**src/rtl/io_read_decode_if.sv**
```systemverilog
// J1 IO bus as seen by an IO-mapped peripheral: address, write data, strobes and
// the registered read return.
interface io_read_decode_if #(
  parameter int DATA_WIDTH = 16
);
  logic [15:0]           cpu_addr;
  logic [DATA_WIDTH-1:0] cpu_din;
  logic                  io_wr;
  logic                  io_rd;
  logic [DATA_WIDTH-1:0] rd_data;
  logic                  rd_hit;

  modport master (
    output cpu_addr, cpu_din, io_wr, io_rd,
    input  rd_data, rd_hit
  );

  modport slave (
    input  cpu_addr, cpu_din, io_wr, io_rd,
    output rd_data, rd_hit
  );
endinterface

```
**src/rtl/io_read_decode_block.sv**
```systemverilog
// Read-side IO decode for the J1: ball X/Y shadows, vsync frame counter, sticky STATUS, ID.
// Define IORD_FRAME_IRQ_EN to add the IRQ_EN register at offset 5 and the frame interrupt.
module io_read_decode_block #(
  parameter int          DATA_WIDTH = 16,
  parameter logic [15:0] BASE_ADDR  = 16'h0100,
  parameter bit          VS_POL     = 1'b0,
  parameter logic [15:0] ID_VALUE   = 16'h5047
) (
  input  logic              clk,
  input  logic              rst_n,
  io_read_decode_if.slave   bus,
  input  logic              vsync,
  input  logic              sprite_hit,
  output logic              irq
);

  typedef enum logic [2:0] {
    OFF_BALL_X    = 3'd0,
    OFF_BALL_Y    = 3'd1,
    OFF_FRAME_CNT = 3'd2,
    OFF_STATUS    = 3'd3,
    OFF_ID        = 3'd4,
    OFF_IRQ_EN    = 3'd5,
    OFF_RSVD6     = 3'd6,
    OFF_RSVD7     = 3'd7
  } reg_off_e;

  // ---------------------------------------------------------------------------
  // Address decode
  // ---------------------------------------------------------------------------
  logic     in_win;
  reg_off_e off;
  logic     rd_en;
  logic     wr_en;

  assign in_win = (bus.cpu_addr[15:3] == BASE_ADDR[15:3]);
  assign off    = reg_off_e'(bus.cpu_addr[2:0] - BASE_ADDR[2:0]);
  assign rd_en  = bus.io_rd & in_win;
  assign wr_en  = bus.io_wr & in_win;

  // ---------------------------------------------------------------------------
  // Synchronizers and edge detectors for the asynchronous level inputs.
  // vsync is normalised to active-high first so both paths reset to "inactive".
  // ---------------------------------------------------------------------------
  logic       vs_act;
  logic [1:0] vs_sync;
  logic       vs_prev;
  logic [1:0] hit_sync;
  logic       hit_prev;
  logic       frame_edge;
  logic       hit_edge;

  assign vs_act = (vsync == VS_POL);

  // NOTE: sequential state uses non-blocking (<=) so every flop samples pre-edge values.
  always_ff @(posedge clk or negedge rst_n) begin
    if (!rst_n) begin
      vs_sync  <= '0;
      vs_prev  <= 1'b0;
      hit_sync <= '0;
      hit_prev <= 1'b0;
    end else begin
      vs_sync  <= {vs_sync[0], vs_act};
      vs_prev  <= vs_sync[1];
      hit_sync <= {hit_sync[0], sprite_hit};
      hit_prev <= hit_sync[1];
    end
  end

  assign frame_edge = vs_sync[1] & ~vs_prev;
  assign hit_edge   = hit_sync[1] & ~hit_prev;

  // ---------------------------------------------------------------------------
  // Shadow registers for the ball position writes
  // ---------------------------------------------------------------------------
  logic [DATA_WIDTH-1:0] ball_x;
  logic [DATA_WIDTH-1:0] ball_y;

  always_ff @(posedge clk or negedge rst_n) begin
    if (!rst_n) begin
      ball_x <= '0;
      ball_y <= '0;
    end else if (wr_en) begin
      if (off == OFF_BALL_X) ball_x <= bus.cpu_din;
      if (off == OFF_BALL_Y) ball_y <= bus.cpu_din;
    end
  end

  // ---------------------------------------------------------------------------
  // Frame counter: a clear-write beats a coincident frame edge
  // ---------------------------------------------------------------------------
  logic [DATA_WIDTH-1:0] frame_cnt;
  logic                  cnt_clr;

  assign cnt_clr = wr_en && (off == OFF_FRAME_CNT);

  always_ff @(posedge clk or negedge rst_n) begin
    if (!rst_n) begin
      frame_cnt <= '0;
    end else if (cnt_clr) begin
      frame_cnt <= '0;
    end else if (frame_edge) begin
      frame_cnt <= frame_cnt + DATA_WIDTH'(1);
    end
  end

  // ---------------------------------------------------------------------------
  // Sticky STATUS flags: cleared by a STATUS read, but a same-cycle set wins
  // ---------------------------------------------------------------------------
  logic frame_flag;
  logic hit_flag;
  logic frame_ovf;
  logic status_clr;

  assign status_clr = rd_en && (off == OFF_STATUS);

  always_ff @(posedge clk or negedge rst_n) begin
    if (!rst_n) begin
      frame_flag <= 1'b0;
      hit_flag   <= 1'b0;
      frame_ovf  <= 1'b0;
    end else begin
      if (frame_edge)      frame_flag <= 1'b1;
      else if (status_clr) frame_flag <= 1'b0;

      if (frame_edge && frame_flag) frame_ovf <= 1'b1;
      else if (status_clr)          frame_ovf <= 1'b0;

      if (hit_edge)        hit_flag <= 1'b1;
      else if (status_clr) hit_flag <= 1'b0;
    end
  end

  // ---------------------------------------------------------------------------
  // Optional frame interrupt
  // ---------------------------------------------------------------------------
  logic irq_en;

`ifdef IORD_FRAME_IRQ_EN
  logic irq_q;

  always_ff @(posedge clk or negedge rst_n) begin
    if (!rst_n) begin
      irq_en <= 1'b0;
    end else if (wr_en && (off == OFF_IRQ_EN)) begin
      irq_en <= bus.cpu_din[0];
    end
  end

  always_ff @(posedge clk or negedge rst_n) begin
    if (!rst_n) begin
      irq_q <= 1'b0;
    end else begin
      irq_q <= irq_en & frame_flag;
    end
  end

  assign irq = irq_q;
`else
  assign irq_en = 1'b0;
  assign irq    = 1'b0;
`endif

  // ---------------------------------------------------------------------------
  // Read mux and registered read return
  // ---------------------------------------------------------------------------
  logic [DATA_WIDTH-1:0] rd_mux;

  // NOTE: the default assignment up front keeps this block purely combinational (no latch).
  always_comb begin
    rd_mux = '0;
    case (off)
      OFF_BALL_X:    rd_mux = ball_x;
      OFF_BALL_Y:    rd_mux = ball_y;
      OFF_FRAME_CNT: rd_mux = frame_cnt;
      OFF_STATUS:    rd_mux = {{(DATA_WIDTH-3){1'b0}}, frame_ovf, hit_flag, frame_flag};
      OFF_ID:        rd_mux = DATA_WIDTH'(ID_VALUE);
      OFF_IRQ_EN:    rd_mux = {{(DATA_WIDTH-1){1'b0}}, irq_en};
      default:       rd_mux = '0;
    endcase
  end

  // Outputs hold until the next io_rd; the mux sees pre-write state on a read+write cycle.
  always_ff @(posedge clk or negedge rst_n) begin
    if (!rst_n) begin
      bus.rd_data <= '0;
      bus.rd_hit  <= 1'b0;
    end else if (bus.io_rd) begin
      bus.rd_hit  <= in_win;
      bus.rd_data <= in_win ? rd_mux : '0;
    end
  end

endmodule
```
**src/flat_wrapper.sv**
```systemverilog
// flat-port wrapper written by rule: the top's interface ports become plain ports
module io_read_decode_block_flat 
#(
  parameter int          DATA_WIDTH = 16,
  parameter logic [15:0] BASE_ADDR  = 16'h0100,
  parameter bit          VS_POL     = 1'b0,
  parameter logic [15:0] ID_VALUE   = 16'h5047
)
  (clk, rst_n, vsync, sprite_hit, irq, bus_cpu_addr, bus_cpu_din, bus_io_wr, bus_io_rd, bus_rd_data, bus_rd_hit);
  io_read_decode_if #(.DATA_WIDTH(DATA_WIDTH)) bus_i ();
  input  logic clk;
  input  logic rst_n;
  input  logic vsync;
  input  logic sprite_hit;
  output logic irq;
  input wire logic [$bits(bus_i.cpu_addr)-1:0] bus_cpu_addr;
  input wire logic [$bits(bus_i.cpu_din)-1:0] bus_cpu_din;
  input wire logic [$bits(bus_i.io_wr)-1:0] bus_io_wr;
  input wire logic [$bits(bus_i.io_rd)-1:0] bus_io_rd;
  output wire logic [$bits(bus_i.rd_data)-1:0] bus_rd_data;
  output wire logic [$bits(bus_i.rd_hit)-1:0] bus_rd_hit;
  assign bus_i.cpu_addr = bus_cpu_addr;
  assign bus_i.cpu_din = bus_cpu_din;
  assign bus_i.io_wr = bus_io_wr;
  assign bus_i.io_rd = bus_io_rd;
  assign bus_rd_data = bus_i.rd_data;
  assign bus_rd_hit = bus_i.rd_hit;
  io_read_decode_block #(.DATA_WIDTH(DATA_WIDTH), .BASE_ADDR(BASE_ADDR), .VS_POL(VS_POL), .ID_VALUE(ID_VALUE)) u_core (.clk(clk), .rst_n(rst_n), .bus(bus_i), .vsync(vsync), .sprite_hit(sprite_hit), .irq(irq));
endmodule
```
**config.mk**
```make
export PLATFORM = asap7
export DESIGN_NAME = io_read_decode_block_flat
export DESIGN_NICKNAME = d
export VERILOG_FILES = /design/src/rtl/io_read_decode_if.sv /design/src/rtl/io_read_decode_block.sv /design/src/flat_wrapper.sv
export SDC_FILE = /design/constraint.sdc
export NUM_CORES = 1
export LEC_CHECK = 0
export ABC_AREA = 1
export BUFFER_PORTS_ARGS = -buffer_cell BUFx2_ASAP7_75t_R
export CORE_MARGIN = 1
export CORE_UTILIZATION = 40
export CORNER = BC
export CTS_CLUSTER_SIZE = 12
export DETAILED_ROUTE_END_ITERATION = 12
export SLEW_MARGIN = 20
export SYNTH_ARGS = -nofsm -noshare
export SYNTH_HDL_FRONTEND = slang
export SYNTH_SLANG_ARGS = --single-unit
```
**constraint.sdc**
```tcl
# times in ps, capacitances in fF
create_clock -name clk -period 230 [get_ports clk]
set_input_delay 46 -clock clk [delete_from_list [all_inputs] [get_ports clk]]
set_output_delay 46 -clock clk [all_outputs]
set_load 10 [all_outputs]
```
==> results.json, run 1 <==
{
  "placed_area_sq_um": 78.31,
  "tns_ps": 0,
  "yosysTopAreaCell": "DFFASRHQNx1",
  "p_leak_uw": 0.03690,
  "die_x_um": 15.23,
  "final.min_clock_period_ps": 186.0,
  "cts_setup_buffers": 0,
  "finalInstanceArea_sq_um": 80.23,
  "skew_ps": 2.933,
  "hold_class": "input pin to asynchronous set/reset pin",
  "fillCellCount": 889,
  "drive_above_1_share_pct": 20.06,
  "cts_buffers": 9,
  "viasPerCell": 5.993,
  "holdBufCountCts": 2,
  "hpwl_um": 985,
  "ant_nets": 0,
  "drc": 0,
  "wl_m2_um": 520,
  "wl_m3_um": 631,
  "wl_m4_um": 57,
  "setup_viol_count_final": 0,
  "die_area_sq_um": 232.0,
  "synth_ff_type": "DFFASRHQNx1",
  "ys_types": 30,
  "insertion_delay_ps": 48,
  "layout-area-overhead-vs-synth_pct": 14.55,
  "ys_ff_latch": 74,
  "fp.dieH_um": 15.23,
  "ys_warn_count": 1,
  "cts_tree": "done",
  "critPathKind": "flip-flop to flip-flop",
  "avgSynthCellArea_sq_um": 0.1435,
  "status": "complete, no violations",
  "grtUsageTotal_pct": 7.053,
  "setup_ws_ps": 44.02,
  "slew_violations": 0,
  "fmax_ghz": 5.377,
  "diodes": 0,
  "critPathLaunchType": "flip-flop",
  "drt_iter0_markers": 56,
  "cts_resized": 0,
  "cts.sinks": 74,
  "cts-root-buf": "BUFx4",
  "power_per_cell_area_nw_per_um2": 13940,
  "ios": 56,
  "grt_overflow": 0,
  "start_util_pct": 41.02,
  "dpl_worst_slack_ps": 25.86,
  "first_global_vias": 4155,
  "port_buffers": 54,
  "hold_viol_final": 0,
  "r2r_end": "u_core.frame_cnt[3]",
  "vias": 4309,
  "layout.cells.most_common": "INVx1",
  "route.top_layer_used": "M5",
  "grt_pass1_wl_um": 2045,
  "htreeDepth": 3,
  "tightest_slew_ps": 94.23,
  "synthTopCellsByArea": "DFFASRHQNx1, NOR2x1, NOR3x1, AOI21x1, INVx1",
  "cp.required_ps": 265,
  "cts_buffer_depth": 2,
  "r2r_cells": 6,
  "cp_slowest_cell": "DFFASRHQNx1",
  "core_area_sq_um": 170.8,
  "crit_chain": "NOR2x1, NAND2x2, NOR2x1, INVx1, OA21x2, OA21x2",
  "floorplan.rows": 48,
  "nets": 656,
  "rsz0062_at_grt": "false",
  "wl_per_cell_um": 1.754,
  "netlist_area_sq_um": 70.04,
  "crit_fanout": 5,
  "async_flop_share_pct": 100.0,
  "cp-end-kind": "flip-flop",
  "drv_cap": 0,
  "reg2reg_from": "u_core.frame_cnt[0]",
  "grt_start_max_net_pins": 34,
  "synth_top_area_share_pct": 40.05,
  "arrival_ps": 221,
  "place_congestion": 0.5396,
  "ir_drop_mv": 4.372,
  "synth_cells": 488,
  "firstDrtPassIters": 3,
  "ys_seq_area_share_pct": 40.05,
  "slew_headroom_pct": 70.55,
  "min_period_over_period_pct": 80.86,
  "totalWireLength_um": 1261,
  "cts.clk_slew.worst_paths_ps": 18,
  "reg2reg_slack_ps": 44,
  "final_cell_mix": "INVx1, NOR2x1, DFFASRHQNx1, TIEHIx1, BUFx2",
  "crit_path_max_incr_delay_ps": 51
}
-- through the flow --
stage                     util [%]  total power [uW]  std cells  hold slack [ps]
after floorplan                  -             732.8        561            29.10
final                        46.99              1119        719            5.469
after global routing         46.99              1161        719            3.802
after global placement       45.86             779.4        701            31.52
after detailed placement     45.86             782.7        701            31.63
after CTS                    46.99              1126        719            6.253
-- area by class of cell --
class	instances	area [sq um]	share of cell area (%)
Clock buffer	13	1.531	1.908
Clock inverter	3	0.2479	0.3089
Inverter	91	4.126	5.143
Multi-Input combinational cell	298	34.69	43.23
Sequential cell	74	28.05	34.96
Tap cell	96	2.799	3.489
Tie cell	75	3.281	4.089
Timing Repair Buffer	69	5.511	6.869
-- worst max path at each step --
stage / start / to / depth (start not counted)
detailed placement: bus_cpu_addr[2] / u_core.ball_y[7] / 7
global placement: bus_cpu_addr[2] / u_core.ball_y[11] / 7
CTS: u_core.frame_cnt[0] / u_core.frame_cnt[3] / 6
finish: u_core.frame_cnt[0] / u_core.frame_cnt[3] / 6
global route: u_core.frame_cnt[0] / u_core.frame_cnt[3] / 6
floorplan: u_core.frame_cnt[0] / u_core.frame_cnt[3] / 6
-- critical path: cells and delay by family (launching register included) --
family / cells / cell delay, ps
and+or+nand+nor: 3 / 73
AOI/OAI and AO/OA: 2 / 33
DFF: 1 / 51
buffers and inverters: 1 / 16
-- report_power, final --
group | switching [uW] | total [uW] | leakage (uW) | internal [uW]
clock | 175 | 345 | 0.00141 | 171
combinational | 203 | 328 | 0.0276 | 125
sequential | 64.4 | 446 | 0.00790 | 381
total | 442 | 1120 | 0.0369 | 677
-- cell usage after synthesis (5+ instances only) --
| master | number |
|---|---|
| NOR3x1 | 44 |
| NOR2x1 | 82 |
| INVx2 | 5 |
| OAI21x1 | 24 |
| BUFx6f | 8 |
| NAND3x1 | 5 |
| BUFx2 | 8 |
| AOI21x1 | 38 |
| AO21x1 | 12 |
| AOI221x1 | 10 |
| OA21x2 | 6 |
| AND3x1 | 7 |
| DFFASRHQNx1 | 74 |
| NAND2x1 | 42 |
| NOR2x2 | 12 |
| INVx1 | 84 |
-- logic make-up after synthesis --
family | Yosys count | synth area share, %
simple gates | 205 | 33.22
buf+inv | 114 | 10.30
xor+xnor | 3 | 0.6869
compound gates | 90 | 15.61
other cells | 2 | 0.1249
flops | 74 | 40.05
-- state kept, by name (all words and copies together), names as in the netlist, 2 cells and up --
| register | cells |
|---|---|
| u_core.ball_x | 16 |
| u_core.ball_y | 16 |
| u_core.bus.rd_data | 16 |
| u_core.frame_cnt | 16 |
| u_core.hit_sync | 2 |
| u_core.vs_sync | 2 |
-- per-layer routing --
metal	track usage (%)	up-vias
M5	2.788	0
M2	16.21	2418
M1	-	1704
M7	0	-
M4	1.666	52
M3	13.87	135
M6	0	0
(Power assumes the default switching activity.)
==> run 2, diff against run 1 <==
--- a/config.mk
+++ b/config.mk
@@ -5,7 +5,7 @@
 export SDC_FILE = /design/constraint.sdc
 export NUM_CORES = 1
 export LEC_CHECK = 0
-export ABC_AREA = 1
+export ABC_AREA = 0
 export BUFFER_PORTS_ARGS = -buffer_cell BUFx2_ASAP7_75t_R
 export CORE_MARGIN = 1
 export CORE_UTILIZATION = 40
==> constraint.sdc (replaced) <==
# times in ps, capacitances in fF
create_clock -name clk -period 170 [get_ports clk]
set_input_delay 34 -clock clk [delete_from_list [all_inputs] [get_ports clk]]
set_output_delay 34 -clock clk [all_outputs]
set_load 10 [all_outputs]
==> run 2 against run 1 <==
The flow now finishes with violations (negative setup slack). Sequential share of layout area up 4.4 points. Combinational power down 3%. Final cell count down 13%. Via count down 11%. Flip-flop and latch count unchanged. Clock-buffer cell count down 3. Critical path type unchanged. Critical endpoint is now u_core.frame_cnt[12]. Largest cell class is now registers.
==> results.json, run 2 <==
{
  "synth_compound_area_share_pct": 19.26,
  "ios": 56,
  "ir_drop_mv": 6.124,
  "port_buffers": 54,
  "power_per_cell_area_nw_per_um2": 18500,
  "insertion_delay_ps": 48,
  "grt_use_m3_pct": 14.17,
  "critPathLaunchType": "flip-flop",
  "p_leak_uw": 0.04054,
  "synth_cells": 344,
  "drc": 0,
  "cp.required_ps": 205,
  "reg2reg_slack_ps": -22,
  "hold_viol_final": 0,
  "use_m4_pct": 2.351,
  "ys_ff_latch": 74,
  "yosysTopAreaCell": "DFFASRHQNx1",
  "arrival_ps": 226,
  "setup_viol_count_final": 10,
  "cts_tree": "done",
  "slew_headroom_pct": 79.17,
  "place_congestion": 0.5690,
  "synth.most_common_cell": "DFFASRHQNx1",
  "rsz0062_at_grt": "true",
  "htreeDepth": 3,
  "status": "complete, but fails checks",
  "synth_commonest_cells": "DFFASRHQNx1, AO21x1, INVx1, AND2x2, NAND2x1",
  "grt_pass1_wl_um": 1793,
  "die_x_um": 13.60,
  "vias": 3855,
  "core_area_sq_um": 131.0,
  "tightest_slew_ps": 66.67,
  "grtUsageTotal_pct": 7.769,
  "synth_ff_type": "DFFASRHQNx1",
  "start_util_pct": 41.08,
  "ys_warn_count": 1,
  "totalWireLength_um": 1095,
  "finalPower_uw": 1318,
  "fmax_ghz": 5.214,
  "grt_start_max_net_pins": 23,
  "cts-root-buf": "BUFx4",
  "slew_violations": 0,
  "nets": 578,
  "wl_per_cell_um": 1.741,
  "fp.dieH_um": 13.60,
  "die_area_sq_um": 185.0,
  "cts.sinks": 74,
  "cp-end-kind": "flip-flop",
  "final_cell_mix": "BUFx2, DFFASRHQNx1, TIEHIx1",
  "yosys.area_share.simple_pct": 19.12,
  "final.min_clock_period_ps": 191.8,
  "first_global_vias": 3763,
  "drive_above_1_share_pct": 41.10,
  "hold_class": "input pin to asynchronous set/reset pin",
  "r2r_cells": 5,
  "cts_buffer_depth": 2,
  "grt_busiest_layer": "M2",
  "drt_iter0_markers": 91,
  "ys_seq_area_share_pct": 52.11,
  "viasPerCell": 6.129,
  "cts_buffers": 9,
  "violations": "negative setup slack",
  "min_period_over_period_pct": 112.8,
  "m2_usage_pct": 18.51,
  "tns_ps": -124.4,
  "drv_cap": 0,
  "synth_xor_area_share_pct": 2.681,
  "floorplan.rows": 42,
  "grt_overflow": 0,
  "skew_ps": 2.926,
  "synth_top_area_share_pct": 52.11,
  "critPathKind": "flip-flop to flip-flop",
  "hpwl_um": 843.6,
  "async_flop_share_pct": 100.0,
  "reg2reg_from": "u_core.frame_cnt[4]",
  "crit_fanout": 7,
  "layout-area-overhead-vs-synth_pct": 32.31,
  "avgSynthCellArea_sq_um": 0.1565,
  "cts.clk_slew.worst_paths_ps": 19,
  "ant_nets": 0,
  "crit_start": "u_core.frame_cnt[4]",
  "synth_comb_area_leader": "compound AO/OA/AOI/OAI gates",
  "setup_ws_ps": -21.80,
  "synthTopCellsByArea": "DFFASRHQNx1, AO21x1, OAI22x1, AND2x2, NAND2x1",
  "netlist_area_sq_um": 53.83,
  "diodes": 0,
  "synthAdderAreaFrac_pct": 0,
  "ys_types": 28,
  "firstDrtPassIters": 4
}
## run 2: power by group
group	switching [uW]	internal, uW
combinational	153	165
clock	262	191
sequential	17.7	528
total	432	885
## run 2: final cells by class
type | instances | area, sq um
Fill cell | 705 | 59.82
Sequential cell | 74 | 28.05
Multi-Input combinational cell | 214 | 23.01
Timing Repair Buffer | 134 | 11.11
Tie cell | 75 | 3.281
Tap cell | 84 | 2.449
Inverter | 32 | 1.400
Clock buffer | 10 | 1.152
Clock inverter | 6 | 0.7727
## run 2: cell families (layout without fill, tap and decap cells)
group,after synthesis,in the layout
simple gates,113,113
flops,74,74
compound gates,92,92
buf+inv,54,182
xor+xnor,9,9
other cells,2,75
## run 2: timing repair
| action | 4_1_cts | 5_1_grt |
|---|---|---|
| setup buffers | 6 | 6 |
| gates resized for setup | 1 | 3 |
| setup endpoints to repair | 10 | 14 |
| hold buffers | 22 | 0 |
| pin swaps | 13 | 8 |
| endpoints found under the hold margin | 49 | 0 |
## run 2: path summary, 6_finish.rpt
check,end
min in group clk,u_core.hit_sync[0]
min,u_core.bus.rd_hit
max in group asynchronous,u_core.vs_prev
min reg2reg,u_core.vs_sync[1]
max reg2reg,u_core.frame_cnt[12]
max,u_core.frame_cnt[12]
## run 2: per-stage QoR
step,area (sq um),setup slack [ps],util (%),std cells,hold slack (ps)
3_5_place_dp,66.57,-39.89,50.80,580,31.06
2_1_floorplan,57.96,-30.06,-,417,17.10
6_report,71.22,-21.80,54.35,629,3.702
5_1_grt,71.22,-25.27,54.35,629,1.955
3_3_place_gp,66.57,-37.60,50.80,580,31.02
4_1_cts,70.70,-20.64,53.95,624,3.663
## run 2: routing by layer
| metal | vias to the layer above | wire (um) |
|---|---|---|
| M4 | 49 | 85 |
| M7 | - | 0 |
| M2 | 2131 | 460 |
| M5 | 2 | 53 |
| M3 | 180 | 496 |
| M6 | 0 | 0 |
| M1 | 1493 | - |
## run 2: worst max-delay path, stage by stage (launching register included)
cell         delay (ps)
DFFASRHQNx1          45
OR3x1                29
OR3x2                34
OR4x1                30
XOR2x2               25
AND2x2               14
==> run 3, diff against run 2 <==
--- a/config.mk
+++ b/config.mk
@@ -5,7 +5,7 @@
 export SDC_FILE = /design/constraint.sdc
 export NUM_CORES = 1
 export LEC_CHECK = 0
-export ABC_AREA = 0
+export ABC_AREA = 1
 export BUFFER_PORTS_ARGS = -buffer_cell BUFx2_ASAP7_75t_R
 export CORE_MARGIN = 1
 export CORE_UTILIZATION = 40
==> constraint.sdc (replaced) <==
# times in ps, capacitances in fF
create_clock -name clk -period 170 [get_ports clk]
set_input_delay 8.5 -clock clk [delete_from_list [all_inputs] [get_ports clk]]
set_output_delay 8.5 -clock clk [all_outputs]
set_load 10 [all_outputs]
==> run 3 against run 2 <==
The flow now finishes without violations. Flip-flop and latch count is the same. Combinational power grew 92%. Non-clock buffer count grew 27. Sequential share of layout area shrank 7.4 points. Sequential power grew 3%. Final cell count grew 29%. Critical path depth grew 1. Hold slack lost 1.5 ps. Largest cell class is now multi-input combinational cells.
==> results.json, run 3 (synthesis results as in run 1) <==
{
  "hpwl_um": 1017,
  "layout.cells.most_common": "BUFx2",
  "grt_overflow": 0,
  "place_congestion": 0.5428,
  "firstDrtPassIters": 4,
  "grtUsageTotal_pct": 7.553,
  "floorplan.rows": 48,
  "power_per_cell_area_nw_per_um2": 19420,
  "min_period_over_period_pct": 96.20,
  "ant_nets": 0,
  "cts_resized": 0,
  "layout-area-overhead-vs-synth_pct": 25.25,
  "setup_ws_ps": 6.458,
  "crit_path_max_incr_delay_ps": 48,
  "holdPathStages": 5,
  "tns_ps": 0,
  "final_cell_mix": "BUFx2, INVx1, NOR2x1",
  "fin_util_pct": 51.37,
  "cts_buffer_depth": 2,
  "cts.clk_slew.worst_paths_ps": 18,
  "grt_pass1_wl_um": 2204,
  "core_area_sq_um": 170.8,
  "cp-end-kind": "flip-flop",
  "cp.required_ps": 204,
  "totalWireLength_um": 1343,
  "first_global_vias": 4566,
  "fmax_ghz": 6.115,
  "setup_viol_count_final": 0,
  "critPathKind": "flip-flop to flip-flop",
  "final.min_clock_period_ps": 163.5,
  "port_buffers": 54,
  "arrival_ps": 197,
  "start_util_pct": 41.02,
  "cts.sinks": 74,
  "fp.dieH_um": 15.23,
  "crit_chain": "NAND2x2, INVx2, NAND3x1, OR2x2, OAI21x1, NOR2x1",
  "hold_class": "input pin to flip-flop",
  "placed_area_sq_um": 80.23,
  "ir_drop_mv": 5.443,
  "hold_viol_final": 0,
  "critPathLaunchType": "flip-flop",
  "cts_tree": "done",
  "slew_violations": 0,
  "r2r_cells": 6,
  "status": "complete, no violations",
  "finalInstanceArea_sq_um": 87.73,
  "grt_start_max_net_pins": 30,
  "cts_buffers": 9,
  "cts-root-buf": "BUFx4",
  "slew_headroom_pct": 74.99,
  "skew_ps": 2.871,
  "insertion_delay_ps": 48,
  "cp_slowest_cell": "DFFASRHQNx1",
  "htreeDepth": 3,
  "die_x_um": 15.23,
  "crit_fanout": 7,
  "wl_per_cell_um": 1.656,
  "ios": 56,
  "drive_above_1_share_pct": 30.49,
  "drc": 0,
  "dpl_worst_slack_ps": 6.819,
  "tightest_slew_ps": 80.05,
  "vias": 4732,
  "diodes": 0,
  "fillCellCount": 921,
  "viasPerCell": 5.835,
  "rsz0062_at_grt": "false",
  "drv_cap": 0,
  "nets": 748,
  "drt_iter0_markers": 50,
  "die_area_sq_um": 232.0,
  "p_leak_uw": 0.04274
}
run 3: final timing paths:
path / from / endpoint / slack, ps
worst max register to register: u_core.vs_prev / u_core.frame_cnt[12] / 6
worst min register to register: u_core.hit_sync[0] / u_core.hit_sync[1] / 32
worst max-delay path: u_core.vs_prev / u_core.frame_cnt[12] / 6
max in group asynchronous: rst_n / u_core.ball_y[15] / 124
worst min-delay path: bus_cpu_din[14] / u_core.ball_x[14] / 2
min in group asynchronous: rst_n / u_core.bus.rd_hit / 10
run 3: final cells by class:
| type | instances | area, sq um | share of cell area [%] |
|---|---|---|---|
| Timing Repair Buffer | 161 | 12.64 | 14.41 |
| Tie cell | 75 | 3.281 | 3.739 |
| Multi-Input combinational cell | 298 | 34.74 | 39.60 |
| Tap cell | 96 | 2.799 | 3.191 |
| Clock inverter | 2 | 0.1750 | 0.1994 |
| Sequential cell | 74 | 28.05 | 31.98 |
| Clock buffer | 14 | 1.910 | 2.177 |
| Inverter | 91 | 4.126 | 4.703 |
run 3: timing repair:
action / in CTS / in global routing
setup buffers: 0 / 1
hold endpoints to repair: 63 / 1
endpoints found under the setup margin: 0 / 2
hold buffers: 72 / 1
run 3: layer usage:
metal	routed length (um)	track usage, %	up-vias
M7	0	0	-
M6	0	0	0
M5	62	3.038	0
M4	75	1.700	54
M3	684	15.15	176
M2	520	17.04	2614
M1	-	-	1888
run 3: through the flow:
step                      std cells  hold slack, ps  total power, uW
final                           811           2.230             1703
after global routing            811          0.5340             1766
after CTS                       809          0.1411             1706
after detailed placement        721           9.900             1151
after global placement          721           9.663             1148
after floorplan                 561          -8.404            993.2
run 3: worst max-delay path: cells and delay by family (launching register included):
family | cells | cell delay, ps
DFF | 1 | 48
AOI/OAI and AO/OA | 1 | 8
buffers and inverters | 1 | 21
and+or+nand+nor | 4 | 70
run 3: report_power, final:
part / internal, uW / total, uW / switching, uW
combinational: 270 / 612 / 342
clock: 291 / 529 / 238
sequential: 515 / 562 / 46.9
total: 1080 / 1700 / 627
